**src/rtl/rowo_dpram.sv**
```systemverilog
// rowo_dpram -- single-clock, one-write-port / one-read-port RAM with
// independent port widths.  The write port (wdw bits) and the read port
// (rdw bits) view the same rdw*2^raw bits of storage; their widths may
// differ by a power-of-two ratio of 1, 2, 4 or 8.  Lanes are little-endian:
// the lowest write address inside a read word occupies the lowest bits.
//
// Ports
//   clk        rising-edge clock shared by both ports
//   rst        synchronous, active-low reset (clears q, blocks writes,
//              memory contents are left untouched)
//   data       write data, wdw bits
//   wraddress  write word address, waw bits
//   wren       write enable
//   rdaddress  read word address, raw bits
//   rden       read enable; q holds when low
//   q          registered read data, rdw bits, one cycle after rdaddress
//
// Read-during-write to the same location returns the pre-write contents.

module rowo_dpram #(
   parameter int rdw = 32,
   parameter int raw = 4,
   parameter int wdw = 32,
   localparam int ratio = (rdw >= wdw) ? rdw / wdw : wdw / rdw,
   localparam int lg    = $clog2(ratio),
   localparam int waw   = (rdw >= wdw) ? raw + lg : raw - lg
) (
   input  logic           clk,
   input  logic           rst,
   input  logic [wdw-1:0] data,
   input  logic [waw-1:0] wraddress,
   input  logic           wren,
   input  logic [raw-1:0] rdaddress,
   input  logic           rden,
   output logic [rdw-1:0] q
);

   // Physical words are as wide as the wider port, so every access touches
   // exactly one physical word: narrow writes become lane writes, narrow
   // reads become a lane select ahead of the output register.
   localparam int mw = (rdw >= wdw) ? rdw : wdw;
   localparam int ma = (rdw >= wdw) ? raw : waw;

   localparam bit ratio_ok =
      (rdw > 0) && (wdw > 0) &&
      ((rdw >= wdw) ? (rdw == ratio * wdw) : (wdw == ratio * rdw)) &&
      (ratio == 1 || ratio == 2 || ratio == 4 || ratio == 8) &&
      ((rdw >= wdw) || (raw > lg));

   generate
      if (!ratio_ok) begin : g_bad_ratio
         $error("rowo_dpram: port width ratio must be 1, 2, 4 or 8 (rdw=%0d wdw=%0d raw=%0d)",
                rdw, wdw, raw);
      end
   endgenerate

   logic [mw-1:0] mem [2**ma];

   generate
      if (lg == 0) begin : g_equal
         always_ff @(posedge clk) begin
            if (rst && wren)
               mem[wraddress] <= data;
         end

         always_ff @(posedge clk) begin
            if (!rst)
               q <= '0;
            else if (rden)
               q <= mem[rdaddress];
         end
      end else if (rdw > wdw) begin : g_narrow_wr
         // Upper write-address bits pick the row, lower bits pick the lane.
         logic [raw-1:0] wrow;
         logic [lg-1:0]  wlane;

         assign wrow  = wraddress[waw-1:lg];
         assign wlane = wraddress[lg-1:0];

         always_ff @(posedge clk) begin
            if (rst && wren) begin
               for (int k = 0; k < ratio; k++) begin
                  if (wlane == lg'(k))
                     mem[wrow][k*wdw +: wdw] <= data;
               end
            end
         end

         always_ff @(posedge clk) begin
            if (!rst)
               q <= '0;
            else if (rden)
               q <= mem[rdaddress];
         end
      end else begin : g_wide_wr
         // Upper read-address bits pick the row, lower bits pick the lane.
         logic [waw-1:0] rrow;
         logic [lg-1:0]  rlane;

         assign rrow  = rdaddress[raw-1:lg];
         assign rlane = rdaddress[lg-1:0];

         always_ff @(posedge clk) begin
            if (rst && wren)
               mem[wraddress] <= data;
         end

         always_ff @(posedge clk) begin
            if (!rst)
               q <= '0;
            else if (rden) begin
               for (int k = 0; k < ratio; k++) begin
                  if (rlane == lg'(k))
                     q <= mem[rrow][k*rdw +: rdw];
               end
            end
         end
      end
   endgenerate

endmodule

```
**config.mk**
```make
export PLATFORM = ihp-sg13g2
export DESIGN_NAME = rowo_dpram
export DESIGN_NICKNAME = d
export VERILOG_FILES = /design/src/rtl/rowo_dpram.sv
export SDC_FILE = /design/constraint.sdc
export NUM_CORES = 1
export LEC_CHECK = 0
export ABC_AREA = 1
export ABC_CLOCK_PERIOD_IN_PS = 2000
export BUFFER_PORTS_ARGS = -buffer_cell sg13g2_buf_2
export CORE_UTILIZATION = 40
export DETAILED_ROUTE_END_ITERATION = 10
export PLACE_DENSITY = 0.61
export SYNTH_ARGS = -nofsm -noshare
export SYNTH_HDL_FRONTEND = slang
export SYNTH_SLANG_ARGS = --single-unit
```
**constraint.sdc**
```tcl
create_clock -name clk -period 2 [get_ports clk]
set_clock_uncertainty 0.15 [all_clocks]
set_input_delay 0.4 -clock clk [delete_from_list [all_inputs] [get_ports clk]]
set_output_delay 0.4 -clock clk [all_outputs]
set_load 0.02 [all_outputs]
```
==> impl_metrics.json <==
{
  "detail-route-antenna-nets": 0,
  "leakagePower_nw": 4703,
  "drive_gt1_share_pct": 16.52,
  "hp-class": "in2reg",
  "antenna_cells": 0,
  "num_vias": 22287,
  "path_clk_slew_ns": 0.02,
  "drt_iter0_drc": 917,
  "tapCellCount": 0,
  "initial_core_util_pct": 40.53,
  "fin_cells": 4098,
  "synth_top_area_share_pct": 50.46,
  "die_area_mm2": 0.1587,
  "cts_buffer_depth": 3,
  "critical_path_class": "in2reg",
  "post-synth-top-count-cell": "nand2_1",
  "holdWs_ns": 0.1212,
  "hold_start": "data[3]",
  "holdPathStages": 3,
  "total_power_w": 0.03149,
  "post_drt_wl_per_cell_um": 26.18,
  "yosys.area.top_type": "dfrbpq_1",
  "fin_crit_sh_pct": 82.54,
  "post_cts_resized": 0,
  "p_clk_share_pct": 33.3,
  "relSlewSlack_pct": 87.52,
  "ctsHoldBuffers": 0,
  "slew_viol_final": 0,
  "synth_area_leaders": "dfrbpq_1 50%, o21ai_1 9.5%, nand2_1 9.3%",
  "power_per_cell_area_mw_per_mm2": 522.8,
  "grt_pass1_vias": 22709,
  "yosysUniqueCellTypes": 21,
  "grt_pass1_wl_um": 161300,
  "first_pass_iters": 5,
  "dpl_cell_area_mm2": 0.05584,
  "yosys_warnings": 1,
  "wl_um": 107300,
  "place_congestion": 0.4870,
  "crit_path_end_kind": "register",
  "worst_r2r_endpoint": "q[17]",
  "p_int_w": 0.02567,
  "share_seq_of_total_power_pct": 57.3,
  "grt_max_degree": 17,
  "track_usage_pct": 8.738,
  "required_ns": 2.07,
  "hpwlAfterDp_um": 81690,
  "die_width_um": 398.4,
  "rsz0062_at_grt": "no",
  "synthFlopType": "dfrbpq_1",
  "ys_ff_latch": 544,
  "ys_top_cells_by_count": "680 x nand2_1, 551 x o21ai_1, 544 x dfrbpq_1",
  "seq_area_frac_synth_pct": 50.46,
  "grt-ovfl-total": 0,
  "ir_worst_vdd_uv": 30230,
  "drv_cap": 0,
  "vias_per_cell": 5.439,
  "insertion_delay_ns": 0.34,
  "max_freq_ghz": 0.6058,
  "finalSetupViolations": 0,
  "cts_setup_buffers": 0,
  "finalCriticalPeriod_ns": 1.651,
  "num_io_pins": 76,
  "worst_pin_slew_ns": 0.3129,
  "h-tree-depth": 4,
  "dp_cells": 4001,
  "drv_fanout": 1,
  "p_comb_share_pct": 9.4,
  "ff_latch_area_mm2": 0.02665,
  "crit_fanout": 8,
  "layout.nets": 4132,
  "die_height_um": 398.4,
  "netSwitchingFraction_pct": 18.48,
  "status": "finished with violations",
  "antenna_found_initial": 0,
  "violations": "fanout limit",
  "ff2ff_path_depth": 8,
  "root_buffer": "buf_16",
  "io_buffers": 75,
  "cp-start-kind": "primary input",
  "hold_end": "mem[12][3]",
  "avgSynthCellArea_um2": 16.68,
  "multi_input_area_mm2": 0.01941,
  "switching_power_w": 0.005819,
  "cts_tree": "built",
  "cp.arrival_ns": 1.72,
  "reg2reg_slack_ns": 0.89,
  "regToRegStartpoint": "mem[14][17]",
  "core_area_mm2": 0.1303,
  "rows": 95,
  "cts_buffers": 85,
  "cts.sinks": 544,
  "area_growth_pct": 14.05,
  "syn_inst": 3166,
  "remaining_drc_errors": 0,
  "hold_violations": 0,
  "final.fill_count": 7809,
  "syn_area_mm2": 0.05281,
  "stdcell_area_mm2": 0.06024
}
layer usage:
layer	part of all wire (%)	global-route usage, %	wire, µm
Metal5	0	0	0
Metal3	47	15.11	50540
Metal4	2.0	0.02638	2159
Metal2	51	20.23	54590
logic make-up after synthesis:
| logic type | after synthesis | synth area share (%) |
|---|---|---|
| and+or+nand+nor | 1616 | 26.54 |
| AOI/OAI and AO/OA | 595 | 10.22 |
| DFF | 544 | 50.46 |
| buffers and inverters | 410 | 12.77 |
| other | 1 | 0.01374 |
cell usage in the layout (no fill, tap or decap), types with 17 or more instances in the layout:
| cell | n |
|---|---|
| nand2_1 | 680 |
| o21ai_1 | 551 |
| dfrbpq_1 | 544 |
| tiehi | 544 |
| nand2_2 | 352 |
| buf_1 | 336 |
| nand3_1 | 305 |
| buf_2 | 154 |
| nand2b_1 | 146 |
| inv_1 | 142 |
| buf_16 | 97 |
| nor2_1 | 89 |
| a21oi_1 | 44 |
| buf_4 | 40 |
| buf_8 | 24 |
| nor2b_1 | 23 |
| nand3b_1 | 17 |
worst max-delay path: stages:
cell	delay [ns]
buf_2	0.16
buf_2	0.20
buf_2	0.12
buf_1	0.19
buf_1	0.12
nand2b_1	0.07
nand3b_1	0.07
nand3_1	0.08
nand3_1	0.05
nor2b_1	0.20
nor2_1	0.06
worst max-delay path by stage:
stage,cells after the start,to,startpoint
finish,11,q[12],rdaddress[0]
global route,11,q[10],rdaddress[0]
CTS,11,q[10],rdaddress[0]
detailed placement,11,q[10],rdaddress[0]
global placement,11,q[25],rdaddress[0]
floorplan,7,mem[11][31],rst
through the flow:
stage / setup TNS, ns / setup WS (ns) / utilization [%]
CTS: 0 / 0.4035 / 46.23
finish: 0 / 0.3492 / 46.23
floorplan: 0 / 0.6252 / -
global route: 0 / 0.2926 / 46.23
global placement: 0 / 0.07027 / 42.84
detailed placement: -0.005315 / -0.005315 / 42.85
state kept, by name, indices dropped and copies added (netlist names):
signal,flops
mem,512
q,32
area by class of cell:
| cell class | count | share of cell area, % |
|---|---|---|
| sequential | 544 | 44.24 |
| multi-input combinational | 2211 | 32.23 |
| timing repair buffer | 554 | 8.271 |
| clock buffer | 97 | 7.304 |
| tie | 544 | 6.554 |
| inverter | 148 | 1.398 |
power groups by stage:
| stage | registers [W] | logic, W | clock network [W] |
|---|---|---|---|
| 2_1_floorplan | 0.0179 | 0.00232 | 0 |
| 3_3_place_gp | 0.0181 | 0.00285 | 0 |
| 3_5_place_dp | 0.0182 | 0.00292 | 0 |
| 4_1_cts | 0.0181 | 0.00294 | 0.0106 |
| 5_1_grt | 0.0182 | 0.00335 | 0.0110 |
| 6_report | 0.0180 | 0.00295 | 0.0105 |
Power figures use the tool's default switching activity.
